`src/rtl/i2c_bit_engine.sv`:
```
// I2C master bit engine: sequences START / WRITE / READ / STOP on SDA against the
// sensed SCL of an external SCL generator, and detects arbitration loss while writing.
module i2c_bit_engine #(
  parameter int HOLD_CYC = 4,
  parameter int CNT_W    = 4
) (
  input  logic       clk,
  input  logic       rst,
  input  logic       cmd_valid,
  output logic       cmd_ready,
  input  logic [1:0] cmd,
  input  logic [7:0] tx_data,
  input  logic       tx_ack,
  output logic       done,
  output logic [7:0] rx_data,
  output logic       rx_ack,
  output logic       busy,
  output logic       arb_lost,
  output logic       scl_en,
  output logic       scl_wait,
  input  logic       scl_i,
  input  logic       sda_i,
  output logic       sda_o
);

  localparam logic [1:0] CMD_START = 2'd0;
  localparam logic [1:0] CMD_WRITE = 2'd1;
  localparam logic [1:0] CMD_READ  = 2'd2;
  localparam logic [1:0] CMD_STOP  = 2'd3;

  typedef enum logic [2:0] {
    S_IDLE, S_HOLD, S_START, S_WRITE, S_READ, S_ACK, S_STOP
  } state_t;

  state_t           state_q, state_d;
  logic             scl_q;
  logic [CNT_W-1:0] hold_q, hold_d;
  logic [3:0]       bit_q, bit_d;
  logic             phase_q, phase_d;
  logic             rstart_q, rstart_d;
  logic [7:0]       shift_q, shift_d;
  logic             tx_ack_q, tx_ack_d;
  logic             sda_q, sda_d;
  logic             scl_en_q, scl_en_d;
  logic             scl_wait_q, scl_wait_d;
  logic             done_q, done_d;
  logic             arb_q, arb_d;
  logic [7:0]       rx_data_q, rx_data_d;
  logic             rx_ack_q, rx_ack_d;

  logic scl_rise, scl_fall, accept, hold_done, arb_hit, hold_restart;

  assign scl_rise  = scl_i & ~scl_q;
  assign scl_fall  = ~scl_i & scl_q;
  assign cmd_ready = (state_q == S_IDLE) || (state_q == S_HOLD);
  assign accept    = cmd_valid & cmd_ready;
  assign hold_done = (hold_q == CNT_W'(HOLD_CYC));
  // Only reachable in WRITE, where cmd_ready is low, so loss always wins over a new command.
  assign arb_hit   = (state_q == S_WRITE) & scl_rise & sda_q & ~sda_i;

  always_ff @(posedge clk) begin
    if (rst) begin
      state_q    <= S_IDLE;
      scl_q      <= 1'b1;
      hold_q     <= '0;
      bit_q      <= 4'd0;
      phase_q    <= 1'b0;
      rstart_q   <= 1'b0;
      shift_q    <= 8'h00;
      tx_ack_q   <= 1'b0;
      sda_q      <= 1'b1;
      scl_en_q   <= 1'b0;
      scl_wait_q <= 1'b0;
      done_q     <= 1'b0;
      arb_q      <= 1'b0;
      rx_data_q  <= 8'h00;
      rx_ack_q   <= 1'b1;
    end else begin
      state_q    <= state_d;
      scl_q      <= scl_i;
      hold_q     <= hold_d;
      bit_q      <= bit_d;
      phase_q    <= phase_d;
      rstart_q   <= rstart_d;
      shift_q    <= shift_d;
      tx_ack_q   <= tx_ack_d;
      sda_q      <= sda_d;
      scl_en_q   <= scl_en_d;
      scl_wait_q <= scl_wait_d;
      done_q     <= done_d;
      arb_q      <= arb_d;
      rx_data_q  <= rx_data_d;
      rx_ack_q   <= rx_ack_d;
    end
  end

  always_comb begin
    state_d = state_q;
    case (state_q)
      S_IDLE:  if (accept && cmd == CMD_START) state_d = S_START;
      S_HOLD: begin
        if (accept) begin
          case (cmd)
            CMD_START: state_d = S_START;
            CMD_WRITE: state_d = S_WRITE;
            CMD_READ:  state_d = S_READ;
            default:   state_d = S_STOP;
          endcase
        end
      end
      S_START: if (phase_q && scl_fall) state_d = S_HOLD;
      S_WRITE: begin
        if (arb_hit)                         state_d = S_IDLE;
        else if (scl_fall && bit_q == 4'd7)  state_d = S_ACK;
      end
      S_ACK:   if (scl_fall) state_d = S_HOLD;
      S_READ:  if (scl_fall && bit_q == 4'd8) state_d = S_HOLD;
      S_STOP:  if (phase_q && hold_done) state_d = S_IDLE;
      default: state_d = S_IDLE;
    endcase
  end

  always_comb begin
    bit_d      = bit_q;
    phase_d    = phase_q;
    rstart_d   = rstart_q;
    shift_d    = shift_q;
    tx_ack_d   = tx_ack_q;
    sda_d      = sda_q;
    scl_en_d   = scl_en_q;
    scl_wait_d = scl_wait_q;
    done_d     = 1'b0;
    arb_d      = 1'b0;
    rx_data_d  = rx_data_q;
    rx_ack_d   = rx_ack_q;
    case (state_q)
      S_IDLE: begin
        if (accept) begin
          case (cmd)
            CMD_START: begin sda_d = 1'b0; rstart_d = 1'b0; phase_d = 1'b0; bit_d = 4'd0; end
            CMD_STOP:  done_d = 1'b1;
            default:   begin done_d = 1'b1; rx_ack_d = 1'b1; end
          endcase
        end
      end
      S_HOLD: begin
        scl_wait_d = 1'b1;
        if (accept) begin
          shift_d  = tx_data;
          tx_ack_d = tx_ack;
          bit_d    = 4'd0;
          phase_d  = 1'b0;
          if (cmd == CMD_START) begin
            // Repeated start: release SDA while SCL is low so it can fall while SCL is high.
            sda_d      = 1'b1;
            scl_wait_d = 1'b0;
            rstart_d   = 1'b1;
          end
        end
      end
      S_START: begin
        if (!phase_q) begin
          if (rstart_q) begin
            if (scl_rise) phase_d = 1'b1;
          end else if (hold_done) begin
            scl_en_d = 1'b1;
            phase_d  = 1'b1;
          end
        end else begin
          if (rstart_q && hold_done) sda_d = 1'b0;
          if (scl_fall) begin done_d = 1'b1; scl_wait_d = 1'b1; end
        end
      end
      S_WRITE: begin
        scl_wait_d = 1'b0;
        if (arb_hit) begin
          arb_d    = 1'b1;
          done_d   = 1'b1;
          sda_d    = 1'b1;
          scl_en_d = 1'b0;
        end else begin
          if (hold_done) sda_d = shift_q[3'd7 - bit_q[2:0]];
          if (scl_fall)  bit_d = bit_q + 4'd1;
        end
      end
      S_ACK: begin
        if (hold_done) sda_d = 1'b1;
        if (scl_rise)  rx_ack_d = sda_i;
        if (scl_fall)  begin done_d = 1'b1; scl_wait_d = 1'b1; end
      end
      S_READ: begin
        scl_wait_d = 1'b0;
        if (hold_done) sda_d = (bit_q == 4'd8) ? tx_ack_q : 1'b1;
        if (scl_rise && bit_q != 4'd8) shift_d = {shift_q[6:0], sda_i};
        if (scl_fall) begin
          if (bit_q == 4'd8) begin
            rx_data_d  = shift_q;
            done_d     = 1'b1;
            scl_wait_d = 1'b1;
          end else begin
            bit_d = bit_q + 4'd1;
          end
        end
      end
      S_STOP: begin
        if (!phase_q) begin
          if (hold_done) begin sda_d = 1'b0; scl_wait_d = 1'b0; end
          if (scl_rise)  phase_d = 1'b1;
        end else if (hold_done) begin
          sda_d    = 1'b1;
          scl_en_d = 1'b0;
          done_d   = 1'b1;
        end
      end
      default: ;
    endcase
  end

  // The hold timer restarts on every state, phase or bit boundary and then saturates.
  assign hold_restart = (state_d != state_q) || (phase_d != phase_q) ||
                        (scl_fall && (state_q == S_WRITE || state_q == S_READ));
  assign hold_d = hold_restart ? '0 : (hold_done ? hold_q : hold_q + CNT_W'(1));

  assign done     = done_q;
  assign rx_data  = rx_data_q;
  assign rx_ack   = rx_ack_q;
  assign busy     = (state_q != S_IDLE);
  assign arb_lost = arb_q;
  assign scl_en   = scl_en_q;
  assign scl_wait = scl_wait_q;
  assign sda_o    = sda_q;

endmodule

```
`config.mk`:
```
export PLATFORM = asap7
export DESIGN_NAME = i2c_bit_engine
export DESIGN_NICKNAME = d
export VERILOG_FILES = /design/src/rtl/i2c_bit_engine.sv
export SDC_FILE = /design/constraint.sdc
export NUM_CORES = 1
export LEC_CHECK = 0
export BUFFER_PORTS_ARGS = -buffer_cell BUFx2_ASAP7_75t_R
export CAP_MARGIN = 20
export CORE_UTILIZATION = 59
export CORNER = TC
export CTS_CLUSTER_DIAMETER = 10
export DETAILED_ROUTE_END_ITERATION = 7
export PLACE_DENSITY_LB_ADDON = 0.12
export SYNTH_ARGS = -nofsm -noshare
export SYNTH_HDL_FRONTEND = slang
export SYNTH_SLANG_ARGS = --single-unit
```
`constraint.sdc`:
```
# times in ps, capacitances in fF
create_clock -name clk -period 400 [get_ports clk]
set_clock_uncertainty 15 [all_clocks]
set_input_delay 40 -clock clk [delete_from_list [all_inputs] [get_ports clk]]
set_output_delay 40 -clock clk [all_outputs]
set_load 2 [all_outputs]
```
`asap7_excerpts/config.mk`:
```
# From asap7/config.mk (excerpt)
# A value set with ?= is a default, which the design's own settings replace.
export DONT_USE_CELLS          = *x1p*_ASAP7* *xp*_ASAP7*
export DONT_USE_CELLS          += SDF* ICG*
export IO_PLACER_H             ?= M4
export IO_PLACER_V             ?= M5
export MIN_ROUTING_LAYER       ?= M2
export MIN_CLK_ROUTING_LAYER   ?= M4
export MAX_ROUTING_LAYER       ?= M7
```
`asap7_excerpts/tech.lef`:
```
# From asap7/lef/asap7_tech_1x_201209.lef (excerpt)
LAYER M1
  TYPE ROUTING ;
  DIRECTION VERTICAL ;
  PITCH 0.036 ;
  WIDTH 0.018 ;
END M1
LAYER M2
  TYPE ROUTING ;
  DIRECTION HORIZONTAL ;
  WIDTH 0.018 ;
  PITCH 0.045 0.036 ;
END M2
LAYER M3
  TYPE ROUTING ;
  DIRECTION VERTICAL ;
  PITCH 0.036 ;
  WIDTH 0.018 ;
END M3
LAYER M4
  TYPE ROUTING ;
  DIRECTION HORIZONTAL ;
  PITCH 0.048 ;
  WIDTH 0.024 ;
END M4
LAYER M5
  TYPE ROUTING ;
  DIRECTION VERTICAL ;
  PITCH 0.048 ;
  WIDTH 0.024 ;
END M5
LAYER M6
  TYPE ROUTING ;
  DIRECTION HORIZONTAL ;
  PITCH 0.064 ;
  WIDTH 0.032 ;
END M6
LAYER M7
  TYPE ROUTING ;
  DIRECTION VERTICAL ;
  PITCH 0.064 ;
  WIDTH 0.032 ;
  TYPE ROUTING ;
  DIRECTION VERTICAL ;
END M7
# From asap7/lef/asap7sc7p5t_28_R_1x_220121a.lef (excerpt)
SITE asap7sc7p5t
  CLASS CORE ;
  SIZE 0.054 BY 0.270 ;
END asap7sc7p5t
```
`asap7_excerpts/setRC.tcl`:
```
# From asap7/setRC.tcl (excerpt)
# kohm/um and fF/um, for estimates until the routed wires are extracted.
set_layer_rc -layer M2 -resistance 4.62311E-02 -capacitance 1.84542E-01
set_layer_rc -layer M3 -resistance 3.63251E-02 -capacitance 1.53955E-01
set_layer_rc -layer M4 -resistance 2.03083E-02 -capacitance 1.89434E-01
set_layer_rc -layer M5 -resistance 1.93005E-02 -capacitance 1.71593E-01
set_layer_rc -layer M6 -resistance 1.18619E-02 -capacitance 1.76146E-01
set_layer_rc -layer M7 -resistance 1.25311E-02 -capacitance 1.47030E-01
set_wire_rc -signal -resistance 3.23151E-02 -capacitance 1.73323E-01
set_wire_rc -clock -resistance 5.13971E-02 -capacitance 1.44549E-01
```
`asap7_excerpts/cells.lib`:
```
/* Parts of the Liberty data used for synthesis and timing (excerpt, values as in the source).
   Cells: for some kinds of gate, the type with the most instances after synthesis of run 1. Some
   cells of the worst setup path after layout of run 1 are included. Some of that path's arcs have
   their delay table, in full. The other tables are samples, cut to their first index points. All
   files have the units and conditions of the first. Everything else is left out. */
/* asap7/lib/NLDM/asap7sc7p5t_INVBUF_RVT_TT_nldm_220122.lib.gz */
library (asap7sc7p5t_INVBUF_RVT_TT_nldm_211120) {
  delay_model : table_lookup;
  capacitive_load_unit (1,ff);
  leakage_power_unit : "1pW";
  time_unit : "1ps";
  voltage_unit : "1V";
  nom_temperature : 25;
  nom_voltage : 0.7;
  operating_conditions (PVT_0P7V_25C) {
    process : 1;
    temperature : 25;
    voltage : 0.7;
  }
  lu_table_template (delay_template_7x7_x1) {
    variable_1 : input_net_transition;
    variable_2 : total_output_net_capacitance;
  }
  cell (INVx1_ASAP7_75t_R) {
    area : 0.04374;
    leakage_power () {
      value : 51.1588;
    }
    pin (Y) {
      direction : output;
      function : "!A";
      timing () {
        related_pin : "A";
        timing_sense : negative_unate;
        timing_type : combinational;
        cell_rise (delay_template_7x7_x1) {
          index_1 ("5, 10, 20, 40, 80, 160, 320");
          index_2 ("0.72, 1.44, 2.88, 5.76, 11.52, 23.04, 46.08");
          values ( \
            "6.90715, 9.84125, 15.5755, 26.9756, 49.6911, 95.0852, 185.841", \
            "8.69936, 11.6159, 17.3129, 28.738, 51.4415, 96.774, 187.526", \
            "11.5932, 15.2686, 21.1646, 32.4575, 55.0418, 100.506, 191.151", \
            "15.6899, 20.6986, 28.2361, 39.9619, 62.513, 107.798, 198.791", \
            "21.0838, 28.1233, 38.7407, 54.3196, 77.9532, 123.03, 213.516", \
            "28.5652, 38.3047, 53.061, 74.7708, 106.1, 154.007, 243.749", \
            "38.8422, 52.0426, 72.259, 102.852, 146.785, 210.057, 305.864" \
          );
        }
      }
    }
    pin (A) {
      direction : input;
      capacitance : 0.619928;
    }
  }
}
/* asap7/lib/NLDM/asap7sc7p5t_OA_RVT_TT_nldm_211120.lib.gz */
library (asap7sc7p5t_OA_RVT_TT_nldm_211120) {
  cell (OA211x2_ASAP7_75t_R) {
    area : 0.11664;
    leakage_power () {
      value : 158.446;
    }
    pin (Y) {
      direction : output;
      function : "(A1 * B * C) + (A2 * B * C)";
    }
    pin (A1) {
      direction : input;
      capacitance : 0.488092;
    }
    pin (A2) {
      direction : input;
      capacitance : 0.516908;
    }
    pin (B) {
      direction : input;
      capacitance : 0.393812;
    }
    pin (C) {
      direction : input;
      capacitance : 0.404454;
    }
  }
}
/* asap7/lib/NLDM/asap7sc7p5t_SEQ_RVT_TT_nldm_220123.lib */
library (asap7sc7p5t_SEQ_RVT_TT_nldm_220123) {
  power_lut_template (passive_power_template_7x1) {
    variable_1 : input_transition_time;
  }
  cell (DFFHQNx1_ASAP7_75t_R) {
    area : 0.2916;
    leakage_power () {
      value : 229.737;
    }
    pin (QN) {
      direction : output;
      function : "IQN";
    }
    pin (CLK) {
      direction : input;
      capacitance : 0.474736;
      internal_power () {
        when : "(!D * !QN)";
        fall_power (passive_power_template_7x1) {
          index_1 ("5, 10, 20");
          values ( \
            "0.573837, 0.570405, 0.564506" \
          );
        }
      }
    }
    pin (D) {
      direction : input;
      capacitance : 0.558822;
    }
    ff (IQN,IQNN) {
      clocked_on : "CLK";
      next_state : "!D";
    }
  }
}
/* asap7/lib/NLDM/asap7sc7p5t_SIMPLE_RVT_TT_nldm_211120.lib.gz */
library (asap7sc7p5t_SIMPLE_RVT_TT_nldm_211120) {
  lu_table_template (delay_template_7x7_x1) {
    variable_1 : input_net_transition;
    variable_2 : total_output_net_capacitance;
  }
  cell (AND5x1_ASAP7_75t_R) {
    area : 0.11664;
    pin (Y) {
      direction : output;
      function : "(A * B * C * D * E)";
      timing () {
        related_pin : "E";
        timing_sense : positive_unate;
        timing_type : combinational;
        cell_rise (delay_template_7x7_x1) {
          index_1 ("5, 10, 20, 40, 80, 160, 320");
          index_2 ("5.76, 11.52, 23.04, 46.08, 92.16, 184.32, 368.64");
          values ( \
            "60.6385, 84.1885, 129.857, 220.712, 402.285, 765.358, 1491.16", \
            "61.6169, 85.1596, 130.832, 221.673, 403.258, 766.331, 1492.13", \
            "63.2084, 86.7433, 132.407, 223.264, 404.848, 767.922, 1493.72", \
            "65.7611, 89.3145, 134.986, 225.854, 407.423, 770.498, 1496.3", \
            "69.8445, 93.4479, 139.169, 230.035, 411.609, 774.541, 1500.48", \
            "75.2529, 99.0913, 145.077, 236.026, 417.502, 780.467, 1506.36", \
            "82.703, 106.835, 152.879, 243.945, 425.784, 788.803, 1514.52" \
          );
        }
      }
    }
    pin (A) {
      direction : input;
      capacitance : 0.515454;
    }
    pin (B) {
      direction : input;
      capacitance : 0.467662;
    }
    pin (C) {
      direction : input;
      capacitance : 0.466734;
    }
    pin (D) {
      direction : input;
      capacitance : 0.468173;
    }
    pin (E) {
      direction : input;
      capacitance : 0.505024;
    }
  }
  cell (NOR2x1_ASAP7_75t_R) {
    area : 0.08748;
    pin (Y) {
      direction : output;
      function : "(!A * !B)";
      timing () {
        related_pin : "B";
        timing_sense : negative_unate;
        timing_type : combinational;
        cell_fall (delay_template_7x7_x1) {
          index_1 ("5, 10, 20, 40, 80, 160, 320");
          index_2 ("0.72, 1.44, 2.88, 5.76, 11.52, 23.04, 46.08");
          values ( \
            "7.43746, 9.9339, 14.7059, 24.0768, 42.7838, 80.1094, 154.764", \
            "9.06089, 11.5417, 16.4448, 25.7787, 44.5342, 81.8424, 156.466", \
            "11.6821, 14.8341, 19.867, 29.299, 48.0189, 85.2409, 159.968", \
            "15.2783, 19.5744, 26.2043, 36.3938, 55.0684, 92.5107, 166.811", \
            "20.1884, 25.9605, 35.1044, 48.7026, 69.7167, 107.044, 181.205", \
            "26.9752, 34.8514, 47.2917, 66.0905, 94.0984, 135.964, 210.14", \
            "36.3657, 47.0843, 63.6853, 89.4632, 127.108, 184.665, 268.804" \
          );
        }
      }
    }
    pin (A) {
      direction : input;
      capacitance : 1.00136;
    }
    pin (B) {
      direction : input;
      capacitance : 1.01718;
    }
  }
}
```
* The excerpt's cells in the synthesized netlist of run 1 *
instances and area
  cell type         number  total area (µm²)
  DFFHQNx1          37      10.789
  INVx1             36      1.575
  OA211x2           30      3.499
  NOR2x1            12      1.050
  AND5x1            3       0.350
  other types (29)  171     16.840
  total             289     34.103

* Cell delays on the worst setup path of the routed design of run 1 *
Loads are pin plus wire capacitance. Wire resistance can move a delay away from a plain table lookup.

launch
  path type = register to register
  clock arrival at the launching flip-flop = 52.1 ps

arcs
  cell type  pins       edges         wire delay to the input (ps)  input slew (ps)  output load (fF)  arc delay (ps)
  DFFHQNx1   CLK to QN  rise to fall  0.0                           35.3             4.65              75.7
  INVx1      A to Y     fall to rise  0.3                           48.6             4.19              36.0
  OR4x1      B to Y     rise to rise  0.5                           47.7             1.92              29.2
  AND5x1     E to Y     rise to rise  0.1                           21.1             3.90              55.5
  NOR2x1     B to Y     rise to fall  0.6                           44.4             9.77              50.4
  NAND2x1    B to Y     fall to rise  1.3                           77.6             0.60              22.7
  OA211x2    B to Y     rise to rise  0.1                           24.0             0.75              29.5

at the end point
  arrival time = 353.9 ps
  required time = 425.4 ps
  path slack = 71.5 ps

==> reports/qor_table.md, run 1 <==
| Step | Quantity | This run |
|:---|:---|:---|
| outcome | Outcome | completed |
| clock network | Clock-pin slew reported for the worst setup and hold paths after clock tree synthesis | 35 ps |
| power and ir drop | PwrDens | 5372 mW/mm2 |
| clock network | Clock tree from TritonCTS | built |
| synthesis | Yosys warnings | 1 |
| floorplanning | Die Ht | 9.602 um |
| clock network | CTS buffer count | 5 |
| synthesis | Net count after synthesis | 305 |
| critical path | Startpoint of the lowest-slack register-to-register path | bit_q[0]$_SDFFE_PP0P_ |
| floorplanning | Initial Util | 61.88% |
| clock network | Root buffer cell | BUFx2_ASAP7_75t_R |
| global routing | Wire length of the first global-routing pass | 1124 um |
| placed design | Post-placement cell count | 363 |
| synthesis | Library cells used by synthesis | 34 |
| cells and area | Count of placed standard cells in the final layout, fillers left out | 373 |
| synthesis | Fraction of registers with async set or reset after synthesis | 0% |
| drt | 1st-iter DRT viols | 57 |
| sta | Summed negative setup slack over all endpoints | 0 ps |
| critical path | Data required time at the worst endpoint | 425 ps |
| floorplanning | DIE AREA | 92.20 um2 |
| critical path | Category of the critical setup timing path | reg -> reg |
| critical path | Endpoint of the most critical register-to-register path | shift_q[2]$_SDFFE_PP0P_ |
| synthesis | Most instantiated flip-flop cell in the synthesis netlist | DFFHQNx1_ASAP7_75t_R |
| critical path | CP Data Arrival Time | 354 ps |
| critical path | Slack of the worst reg-to-reg path | 72 ps |
| sta | Count of endpoints failing setup in the final report | 0 |
| sta | Final hold violation count | 0 |
| floorplanning | Core ar. | 55.11 um2 |
| power and ir drop | Worst supply voltage drop on vdd | 1.308 mV |
| critical path | Capture point of the worst path | shift_q[2]$_SDFFE_PP0P_ |
| sta | Fmax | 3.044 GHz |
| sta | Max Transition Viols Final | 0 |
| global routing | GRT Util Overall | 9.580% |
| drt | Wire length reported by the detailed router | 699 um |
| synthesis | Leading cell types by count after synthesis | DFFHQNx1_ASAP7_75t_R, INVx1_ASAP7_75t_R, OA211x2_ASAP7_75t_R |
| synthesis | Top cells by area in the synthesized netlist | DFFHQNx1_ASAP7_75t_R, OA211x2_ASAP7_75t_R, NAND2x1_ASAP7_75t_R |
| floorplanning | Boundary Pins | 32 |
| clock network | Maximum clock insertion buffer count | 2 |
| drt | M3 routed WL | 369 um |
| cells and area | Net total in the final layout | 334 |
| synthesis | Share of the synthesized area in the top cell type | 31.64% |
| drt | Final ANT Viol Nets | 0 |
| sta | Post-Route Hold Slack | 6.251 ps |
| clock network | CTS sink count | 37 |
| clock network | Number of levels in the clock H-tree | 2 |
| clock network | Setup fix buffers added after clock tree synthesis | 0 |
| synthesis | Cell with the most instances after synthesis | DFFHQNx1_ASAP7_75t_R |
| sta | Worst rel slew slack | 43.92% |
| sta | Final worst path period share | 82.12% |
| drt | Average detailed-routed wire length per instance | 1.874 um |
| drt | Routed length on M2 | 248 um |
| critical path | Crit path cell chain | INVx1, OR4x1, AND5x1, NOR2x1, NAND2x1, OA211x2 |
| global routing | Leftover overflow at the end of global routing | 0 |
| cells and area | Share of layout cells above drive strength 1 | 35.42% |
| placed design | Half-perimeter wire length of the detailed placement result | 519.9 um |
| flow run | Count of max-cap constraint violations | 0 |
| cells and area | Antenna diode count | 0 |
| critical path | Critical Path Start | bit_q[0]$_SDFFE_PP0P_ |
| critical path | Number of cells traversed by the worst register-to-register path | 6 |
| global routing | Maximum number of pins on one net before global-route repair | 28 |
| synthesis | Number of synthesized register bits | 37 |
| synthesis | Synthesized area divided by synthesized cell count | 0.1180 um2 |
| placed design | Port bufs | 31 |
| floorplanning | Die Width | 9.602 um |
| clock network | Clock insertion delay at the later pin of the skew report | 53 ps |
| synthesis | Synthesized area | 34.10 um2 |
| sta | RSZ-0062 raised after global routing | no |
| cells and area | Syn-to-layout area delta | 10.56% |
| drt | DRC | 0 |
| critical path | CP peak stage delay | 76 ps |
| drt | Length of routed M4 wiring | 56 um |
| critical path | Maximum fanout along the worst path | 12 |
| floorplanning | Number of core rows | 27 |
| global routing | Vias in the first global route | 2554 |
| cells and area | Post-route core utilization | 68.41% |
| sta | Final worst path period need | 328.5 ps |
| drt | Iteration count of the initial detailed-routing pass | 2 |
| drt | Post-detailed-route via-to-cell ratio | 7.343 |
| critical path | Slowest CP cell | DFFHQNx1_ASAP7_75t_R |
| critical path | Startpoint type of the worst setup path | register |
| hold path | Type of the most critical hold path | in -> reg |
| synthesis | Post-synthesis instance total | 289 |
| power and ir drop | Static leakage power | 0.03735 uW |
| synthesis | Register area share after synthesis | 31.64% |
| critical path | Critical Path End Type | register |
| synthesis | Yosys top cell by area | DFFHQNx1_ASAP7_75t_R |
| drt | DR vias | 2739 |
| placed design | Global placement routability congestion | 0.5314 |
| sta | Worst Max-Slew Pin Slew | 179.5 ps |
## per-layer routing
metal,track usage (%),vias up,share of wire [%]
M1,-,1082,-
M2,19.08,1480,35
M3,21.59,145,53
M4,2.464,32,8.0
M5,2.906,0,3.6
M6,0,0,0
M7,0,-,0
## stage by stage
stage,total power [uW],worst slack [ps],cell area [um2]
finish,202.5,71.51,37.70
global route,207.5,62.02,37.70
CTS,203.3,76.64,37.70
detailed placement,148.8,76.88,36.93
global placement,148.8,78.23,36.93
floorplan,142.5,89.79,34.10
## how the worst min path moves through the flow
| stage | from | endpoint | slack [ps] | depth (start not counted) |
|---|---|---|---|---|
| 2_1_floorplan | scl_i | scl_q$_SDFF_PP1_ | 36 | 1 |
| 3_3_place_gp | scl_en$_SDFFE_PP0P_ | scl_en$_SDFFE_PP0P_ | 51 | 2 |
| 3_5_place_dp | scl_en$_SDFFE_PP0P_ | scl_en$_SDFFE_PP0P_ | 52 | 2 |
| 4_1_cts | tx_ack | tx_ack_q$_SDFFE_PP0P_ | 5 | 4 |
| 5_1_grt | tx_ack | tx_ack_q$_SDFFE_PP0P_ | 5 | 4 |
| 6_report | tx_ack | tx_ack_q$_SDFFE_PP0P_ | 6 | 4 |
## placed cells by master (no fill, tap or decap), types with 2 or more instances in the layout
master                netlist  routed
AND2x2_ASAP7_75t_R         13      13
AND3x1_ASAP7_75t_R         10      10
AND4x1_ASAP7_75t_R          8       8
AND4x2_ASAP7_75t_R          2       2
AND5x1_ASAP7_75t_R          3       3
AO21x1_ASAP7_75t_R         23      23
AO221x1_ASAP7_75t_R         2       2
AO32x1_ASAP7_75t_R          3       3
AOI21x1_ASAP7_75t_R         8       8
BUFx2_ASAP7_75t_R           9      39
BUFx3_ASAP7_75t_R           4       5
DFFHQNx1_ASAP7_75t_R       37      37
INVx1_ASAP7_75t_R          36      36
INVx3_ASAP7_75t_R           2       3
NAND2x1_ASAP7_75t_R        27      27
NAND3x1_ASAP7_75t_R         3       3
NOR2x1_ASAP7_75t_R         12      12
OA211x2_ASAP7_75t_R        30      30
OA21x2_ASAP7_75t_R          9       9
OR2x2_ASAP7_75t_R           4       4
OR3x1_ASAP7_75t_R          21      21
OR4x1_ASAP7_75t_R           3       3
OR5x1_ASAP7_75t_R           5       5
XOR2x2_ASAP7_75t_R          2       2
## logic make-up after synthesis
logic type,count (synthesis),share of synthesized area (%)
and+or+nand+nor,113,31.17
DFF,37,31.64
AOI/OAI and AO/OA,81,26.08
xor gates and xnor gates,3,1.411
buffers and inverters,55,9.705
## cell type report
class                      count  area, um2
clock buffer                   7     0.5540
clock inverter                 1    0.07290
fill                         327      17.41
inverter                      38      1.720
multi-input combinational    197      20.00
sequential                    37      10.79
tap                           54      1.575
timing repair buffer          39      2.989
## critical path, delay by kind of cell, from the launching register on
kind | cells | cell delay, ps
AND/OR/NAND/NOR | 4 | 158
flip-flops | 1 | 76
buffers and inverters | 1 | 36
AO/OA/AOI/OAI | 1 | 29
## sequential cells by signal, indices dropped and copies added, names as in the netlist
name      count
phase_q       1
scl_en        1
scl_q         1
hold_q        4
done          1
rx_ack        1
arb_lost      1
rx_data       8
state_q       3
scl_wait      1
bit_q         4
shift_q       8
rstart_q      1
tx_ack_q      1
sda_o         1
## where the power goes
part	leakage, uW	switching [uW]	internal (uW)
sequential	0.00812	3.40	112
clock	0.000622	37.1	20.8
combinational	0.0286	15.2	14.3
## timing repair
action,CTS,global route
resized for setup,0,0
endpoints found under the hold margin,4,0
hold buffers,2,0
Power figures use the tool's default switching activity.
==> inputs of run 2 (changes only) <==
clock period = 320 ps   (was 400 ps; I/O delays follow)
==> run 2 against run 1 <==
Cell area increased by 5.3%. Total power increased by 36%. Critical path type unchanged. Die area unchanged. Combinational power increased by 40%. Sequential power increased by 23%. Wire length increased by 2.0%. First-iteration DRC count increased by 51%. Largest power group unchanged. Clock-buffer cell count increased by 1. Core utilization increased by 3.7 points. Flip-flop and latch count unchanged. Clock power increased by 58%.
==> reports/qor_table.md, run 2 (synthesis results as in run 1) <==
| Step | Quantity | This run |
|:---|:---|:---|
| critical path | Category of the critical setup timing path | reg -> reg |
| power and ir drop | Worst supply voltage drop on vdd | 2.182 mV |
| cells and area | Most frequent standard cell in the layout excluding fill and tap cells | BUFx2_ASAP7_75t_R |
| cells and area | Antenna diode count | 0 |
| cells and area | Commonest cells after routing, fill and taps aside | BUFx2_ASAP7_75t_R, INVx1_ASAP7_75t_R, DFFHQNx1_ASAP7_75t_R |
| critical path | CP Data Arrival Time | 349 ps |
| drt | 1st-iter DRT viols | 86 |
| outcome | Outcome | completed |
| critical path | Maximum fanout along the worst path | 7 |
| critical path | Critical Path End Type | register |
| sta | Summed negative setup slack over all endpoints | 0 ps |
| critical path | Endpoint of the most critical register-to-register path | hold_q[0]$_SDFFE_PP0N_ |
| floorplanning | Die Ht | 9.602 um |
| sta | RSZ-0062 raised after global routing | no |
| floorplanning | DIE AREA | 92.20 um2 |
| power and ir drop | PwrDens | 6934 mW/mm2 |
| sta | Fmax | 3.204 GHz |
| drt | Wire length reported by the detailed router | 713 um |
| critical path | Crit path cell chain | BUFx6f, OR5x1, AO21x1, AO221x1, OA211x2, AND4x2 |
| clock network | Maximum clock insertion buffer count | 2 |
| global routing | Maximum number of pins on one net before global-route repair | 28 |
| drt | Length of routed M4 wiring | 70 um |
| power and ir drop | Switch Pwr | 70.21 uW |
| power and ir drop | Sequential power share | 51.7% |
| floorplanning | Core ar. | 55.11 um2 |
| critical path | CP peak stage delay | 84 ps |
| sta | Final worst path period share | 97.54% |
| global routing | Leftover overflow at the end of global routing | 0 |
| global routing | Wire length of the first global-routing pass | 1147 um |
| global routing | GRT Util Overall | 9.863% |
| placed design | Port bufs | 31 |
| power and ir drop | Clk pwr share | 33.2% |
| drt | Final ANT Viol Nets | 0 |
| hold path | Type of the most critical hold path | in -> reg |
| critical path | Startpoint of the lowest-slack register-to-register path | state_q[2]$_SDFF_PP0_ |
| power and ir drop | Switching Fraction | 25.49% |
| floorplanning | Initial Util | 61.88% |
| power and ir drop | Internal power component | 205.1 uW |
| critical path | Number of cells traversed by the worst register-to-register path | 6 |
| drt | Post-detailed-route via-to-cell ratio | 7.229 |
| power and ir drop | Static leakage power | 0.04162 uW |
| cells and area | Post-route core utilization | 72.06% |
| sta | Worst rel slew slack | 45.06% |
| critical path | Slack of the worst reg-to-reg path | 8 ps |
| drt | M3 routed WL | 381 um |
| placed design | Half-perimeter wire length of the detailed placement result | 538.3 um |
| cells and area | Share of layout cells above drive strength 1 | 39.53% |
| critical path | Critical Path Start | state_q[2]$_SDFF_PP0_ |
| critical path | Capture point of the worst path | hold_q[0]$_SDFFE_PP0N_ |
| sta | Max Transition Viols Final | 0 |
| power and ir drop | Combinational cell fraction of total power | 15.0% |
| global routing | Vias in the first global route | 2644 |
| floorplanning | Boundary Pins | 32 |
| drt | DR vias | 2841 |
| clock network | CTS sink count | 37 |
| drt | Routed length on M2 | 242 um |
| clock network | Clock tree from TritonCTS | built |
| placed design | Global placement routability congestion | 0.5345 |
| sta | Count of endpoints failing setup in the final report | 0 |
| cells and area | Net total in the final layout | 354 |
| clock network | CTS buffer count | 5 |
| floorplanning | Number of core rows | 27 |
| critical path | Data required time at the worst endpoint | 357 ps |
| critical path | Bufs and invs on worst path | 1 |
| critical path | Slowest CP cell | DFFHQNx2_ASAP7_75t_R |
| cells and area | Filler instances | 324 |
| floorplanning | Die Width | 9.602 um |
| critical path | Critical path depth in cells | 6 |
| critical path | Largest delay contributor family on the critical path | compound AO/OA/AOI/OAI gates |
| sta | Final worst path period need | 312.1 ps |
| flow run | Count of max-cap constraint violations | 0 |
| sta | Final hold violation count | 0 |
| clock network | Clock insertion delay at the later pin of the skew report | 54 ps |
| drt | Iteration count of the initial detailed-routing pass | 4 |
| sta | Worst Max-Slew Pin Slew | 175.8 ps |
| clock network | Root buffer cell | BUFx2_ASAP7_75t_R |
| critical path | Startpoint type of the worst setup path | register |
| cells and area | Syn-to-layout area delta | 16.46% |
| clock network | Number of levels in the clock H-tree | 2 |
| drt | Average detailed-routed wire length per instance | 1.814 um |
| drt | DRC | 0 |
| clock network | Clock-pin slew reported for the worst setup and hold paths after clock tree synthesis | 36 ps |
[run 2: through the flow]
| stage | power, uW | hold WS (ps) | cell area [um2] | worst slack, ps | std cells |
|---|---|---|---|---|---|
| after floorplan | 178.1 | 27.67 | 34.10 | 9.787 | 289 |
| after global placement | 189.0 | 50.30 | 38.56 | 13.15 | 381 |
| after detailed placement | 188.9 | 50.57 | 38.56 | 10.07 | 381 |
| after CTS | 275.0 | 2.766 | 39.70 | 7.687 | 393 |
| after global routing | 281.3 | 1.343 | 39.72 | 5.579 | 393 |
| final | 275.4 | 3.898 | 39.72 | 7.881 | 393 |
[run 2: area by class of cell]
| class | instances | area [um2] | share of cell area (%) |
|---|---|---|---|
| multi-input combinational | 197 | 20.00 | 50.37 |
| sequential | 37 | 10.80 | 27.20 |
| timing repair buffer | 59 | 4.768 | 12.00 |
| inverter | 38 | 1.720 | 4.332 |
| tap | 54 | 1.575 | 3.965 |
| clock buffer | 8 | 0.8456 | 2.129 |
[run 2: worst min path at each step]
stage / start / endpoint / slack (ps) / cells past startpoint
after global routing: rst / state_q[0]$_SDFF_PP0_ / 1 / 3
after global placement: rst / tx_ack_q$_SDFFE_PP0P_ / 50 / 2
final: rst / state_q[0]$_SDFF_PP0_ / 4 / 3
after floorplan: scl_i / scl_q$_SDFF_PP1_ / 28 / 1
after CTS: rst / done$_SDFF_PP0_ / 3 / 3
after detailed placement: rst / state_q[0]$_SDFF_PP0_ / 51 / 2
[run 2: routing by layer]
| metal | vias up | share of wire, % | GRT usage [%] |
|---|---|---|---|
| M4 | 29 | 9.8 | 2.464 |
| M2 | 1503 | 34 | 20.26 |
| M6 | 0 | 0 | 0 |
| M7 | - | 0 | 0 |
| M3 | 187 | 53 | 21.90 |
| M5 | 0 | 2.8 | 2.811 |
| M1 | 1122 | - | - |
[run 2: power groups by stage]
stage / clock (uW) / sequential (uW) / combinational (uW)
after floorplan: 0 / 149 / 29.1
after global placement: 0 / 149 / 40.3
after detailed placement: 0 / 149 / 40.3
after CTS: 91.5 / 142 / 41.1
after global routing: 95.9 / 143 / 42.8
final: 91.5 / 142 / 41.4
[run 2: worst reg2reg max path, delay by kind of cell, from the launching register on]
kind | cells | stage delay [ps]
buffers and inverters | 1 | 30
AND/OR/NAND/NOR | 2 | 77
flip-flops | 1 | 84
AO/OA/AOI/OAI | 3 | 104
[run 2: repair_timing]
item,in CTS,in global routing
hold buffers,4,0
hold endpoints to repair,5,0
resized for setup,0,1
setup buffers,0,0
setup endpoints to repair,0,1
==> inputs of run 3 (changes only) <==
ABC_AREA = 1   (was unset)
MAX_ROUTING_LAYER = M5   (was unset)
==> run 3 against run 2 <==
Flip-flop and latch count unchanged. Critical path depth increased by 2. Clock power decreased by 20%. Register-to-register slack improved by 9.6 ps. Via count decreased by 2.9%. First-iteration DRC count decreased by 20%. Cell area increased by 10%. Area after synthesis increased by 14%. Critical path type unchanged. Largest cell class unchanged.
==> reports/qor_table.md, run 3 <==
| Step | Quantity | This run |
|:---|:---|:---|
| power and ir drop | Worst supply voltage drop on vdd | 1.793 mV |
| hold path | Critical hold path startpoint | rst |
| floorplanning | Core ar. | 63.42 um2 |
| critical path | Crit path cell chain | NOR2x2, INVx1, NOR2x1, OAI21x1, NOR2x1, AOI21x1, OAI21x1, NOR3x1 |
| power and ir drop | PwrDens | 5998 mW/mm2 |
| synthesis | Yosys top cell by area | DFFHQNx1_ASAP7_75t_R |
| cells and area | Antenna diode count | 0 |
| cells and area | Area of the multi-input gates | 24.32 um2 |
| critical path | Startpoint of the lowest-slack register-to-register path | scl_q$_SDFF_PP1_ |
| power and ir drop | Overall power of the completed layout | 262.5 uW |
| clock network | CTS sink count | 37 |
| cells and area | Filler instances | 373 |
| global routing | Layer with the highest usage after global routing | M2 |
| floorplanning | Die Ht | 10.14 um |
| sta | Worst Max-Slew Pin Slew | 71.72 ps |
| drt | Final ANT Viol Nets | 0 |
| drt | Wire length reported by the detailed router | 737 um |
| global routing | Vias in the first global route | 2609 |
| synthesis | Top cells by area in the synthesized netlist | DFFHQNx1_ASAP7_75t_R, NAND2x1_ASAP7_75t_R, AO21x1_ASAP7_75t_R |
| drt | Length of routed M4 wiring | 69 um |
| synthesis | Register area share after synthesis | 27.63% |
| cells and area | Share of layout cells above drive strength 1 | 34.33% |
| floorplanning | Initial Util | 61.56% |
| drt | DR vias | 2759 |
| sta | Fmax | 3.306 GHz |
| hold path | Type of the most critical hold path | in -> reg |
| drt | Average detailed-routed wire length per instance | 1.734 um |
| critical path | CP Data Arrival Time | 327 ps |
| synthesis | Most instantiated flip-flop cell in the synthesis netlist | DFFHQNx1_ASAP7_75t_R |
| global routing | GRT Util Overall | 12.23% |
| synthesis | Synthesized area | 39.05 um2 |
| global routing | M2 track utilization from global routing | 24.11% |
| clock network | Clock insertion delay at the later pin of the skew report | 54 ps |
| critical path | Category of the critical setup timing path | reg -> reg |
| power and ir drop | Static leakage power | 0.04276 uW |
| cells and area | Sequential standard cell area | 10.80 um2 |
| sta | Post-Route Hold Slack | 2.688 ps |
| placed design | Global placement routability congestion | 0.6532 |
| critical path | Startpoint type of the worst setup path | register |
| cells and area | Post-route core utilization | 69.01% |
| global routing | Wire length of the first global-routing pass | 1210 um |
| floorplanning | Boundary Pins | 32 |
| drt | M3 routed WL | 331 um |
| synthesis | Cell with the most instances after synthesis | INVx1_ASAP7_75t_R |
| clock network | Clock-pin slew reported for the worst setup and hold paths after clock tree synthesis | 36 ps |
| clock network | Clock tree from TritonCTS | built |
| floorplanning | Number of core rows | 29 |
| drt | Post-detailed-route via-to-cell ratio | 6.492 |
| sta | Final hold violation count | 0 |
| drt | Routed length on M2 | 325 um |
| floorplanning | Die Width | 10.14 um |
| global routing | Leftover overflow at the end of global routing | 0 |
| synthesis | Library cells used by synthesis | 36 |
| clock network | Number of levels in the clock H-tree | 2 |
| clock network | CTS buffer count | 5 |
| synthesis | Leading cell types by count after synthesis | INVx1_ASAP7_75t_R, DFFHQNx1_ASAP7_75t_R, NAND2x1_ASAP7_75t_R |
| synthesis | Number of synthesized register bits | 37 |
| critical path | Slack of the worst reg-to-reg path | 17 ps |
| drt | DRC | 0 |
| global routing | Routing usage on M4 | 2.839% |
| floorplanning | DIE AREA | 102.7 um2 |
| sta | Final worst path period need | 302.5 ps |
| synthesis | Synthesized area divided by synthesized cell count | 0.1209 um2 |
| drt | Iteration count of the initial detailed-routing pass | 4 |
| synthesis | Post-synthesis instance total | 323 |
| sta | RSZ-0062 raised after global routing | no |
| cells and area | Commonest cells after routing, fill and taps aside | INVx1_ASAP7_75t_R, BUFx2_ASAP7_75t_R, NAND2x1_ASAP7_75t_R |
| cells and area | Net total in the final layout | 382 |
| critical path | Data required time at the worst endpoint | 345 ps |
| sta | Final worst path period share | 94.54% |
| synthesis | Share of the synthesized area in the top cell type | 27.63% |
| synthesis | Net count after synthesis | 339 |
| placed design | Post-placement cell count | 416 |
| global routing | Maximum number of pins on one net before global-route repair | 17 |
| drt | 1st-iter DRT viols | 69 |
| clock network | Setup fix buffers added after clock tree synthesis | 0 |
| synthesis | Fraction of registers with async set or reset after synthesis | 0% |
| global routing | M3 GRT Util | 17.09% |
| hold path | Worst min-delay path endpoint | bit_q[3]$_SDFFE_PP0P_ |
| critical path | Critical Path End Type | register |
| outcome | Outcome | completed |
| critical path | Maximum fanout along the worst path | 5 |
| sta | Max Transition Viols Final | 0 |
| flow run | Count of max-cap constraint violations | 0 |
| placed design | Port bufs | 31 |
| critical path | Number of cells traversed by the worst register-to-register path | 8 |
| cells and area | Syn-to-layout area delta | 12.10% |
| critical path | Endpoint of the most critical register-to-register path | hold_q[0]$_SDFFE_PP0N_ |
| sta | Count of endpoints failing setup in the final report | 0 |
| clock network | Root buffer cell | BUFx2_ASAP7_75t_R |
| placed design | Half-perimeter wire length of the detailed placement result | 590.6 um |
| cells and area | Count of placed standard cells in the final layout, fillers left out | 425 |
| critical path | CP peak stage delay | 72 ps |
| critical path | Slowest CP cell | DFFHQNx1_ASAP7_75t_R |
| hold path | Cell depth of the worst min-delay path | 3 |
| clock network | Maximum clock insertion buffer count | 2 |
| sta | Summed negative setup slack over all endpoints | 0 ps |
| synthesis | Yosys warnings | 1 |
| sta | Worst rel slew slack | 77.59% |
-- run 3: cell count changes after synthesis, sizes merged, moves of 5 or more --
cell / previous run / this run
NOR2: 12 / 34
OA211: 30 / 12
OR3: 21 / 5
NAND2: 27 / 42
OAI21: 1 / 16
AOI21: 8 / 18
AND2: 14 / 23
AND4: 10 / 1
NAND3: 3 / 12
AO21: 23 / 31
INV: 38 / 46
NOR3: 0 / 6
OR5: 5 / 0
-- run 3: power breakdown --
group          switching, uW  leakage [uW]  total (uW)  internal (uW)
sequential              3.14       0.00819         143            140
clock                   46.9      0.000622        72.9           26.0
combinational           27.0        0.0339        46.2           19.3
-- run 3: final cells by class --
| cell class | instances | share of cell area (%) |
|---|---|---|
| multi-input combinational | 227 | 55.56 |
| timing repair buffer | 49 | 9.127 |
| clock buffer | 7 | 1.266 |
| clock inverter | 1 | 0.1666 |
| tap | 58 | 3.864 |
| inverter | 46 | 5.330 |
| sequential | 37 | 24.68 |
-- run 3: kinds of logic after synthesis --
kind of cell | count (synthesis) | share of synthesized area [%]
XOR/XNOR | 3 | 1.232
flip-flops | 37 | 27.63
AO/OA/AOI/OAI | 90 | 24.91
AND/OR/NAND/NOR | 134 | 36.15
buffers and inverters | 59 | 10.08
-- run 3: repair_timing --
item / in CTS / in global routing
gates resized for setup: 0 / 1
endpoints found under the setup margin: 0 / 1
hold buffers: 1 / 0
endpoints found under the hold margin: 1 / 0
-- run 3: metal layers --
metal,part of all wire [%],vias up
M2,44,1464
M1,-,1138
M5,1.5,0
M7,0,-
M3,45,139
M6,0,0
M4,9.4,18
-- run 3: worst max-delay path by stage --
stage                          startpoint                      to  cells past startpoint
global placement    bit_q[1]$_SDFFE_PP0P_  hold_q[0]$_SDFFE_PP0N_                      8
detailed placement  bit_q[1]$_SDFFE_PP0P_  hold_q[1]$_SDFFE_PP0N_                      8
global route             scl_q$_SDFF_PP1_  hold_q[0]$_SDFFE_PP0N_                      8
floorplan           state_q[0]$_SDFF_PP0_   bit_q[1]$_SDFFE_PP0P_                     10
finish                   scl_q$_SDFF_PP1_  hold_q[0]$_SDFFE_PP0N_                      8
CTS                 bit_q[1]$_SDFFE_PP0P_  hold_q[0]$_SDFFE_PP0N_                      8
-- run 3: stage by stage --
stage | cell area, um2 | setup slack (ps)
finish | 43.77 | 17.48
global route | 43.77 | 6.386
CTS | 43.75 | 11.91
detailed placement | 43.05 | 16.72
global placement | 43.05 | 20.33
floorplan | 39.05 | 29.48
-- run 3: worst max-delay path: cells and delay by family (launching register included) --
family	cells	cell delay, ps
flops	1	72
compound gates	3	64
simple gates	4	96
buf+inv	1	40
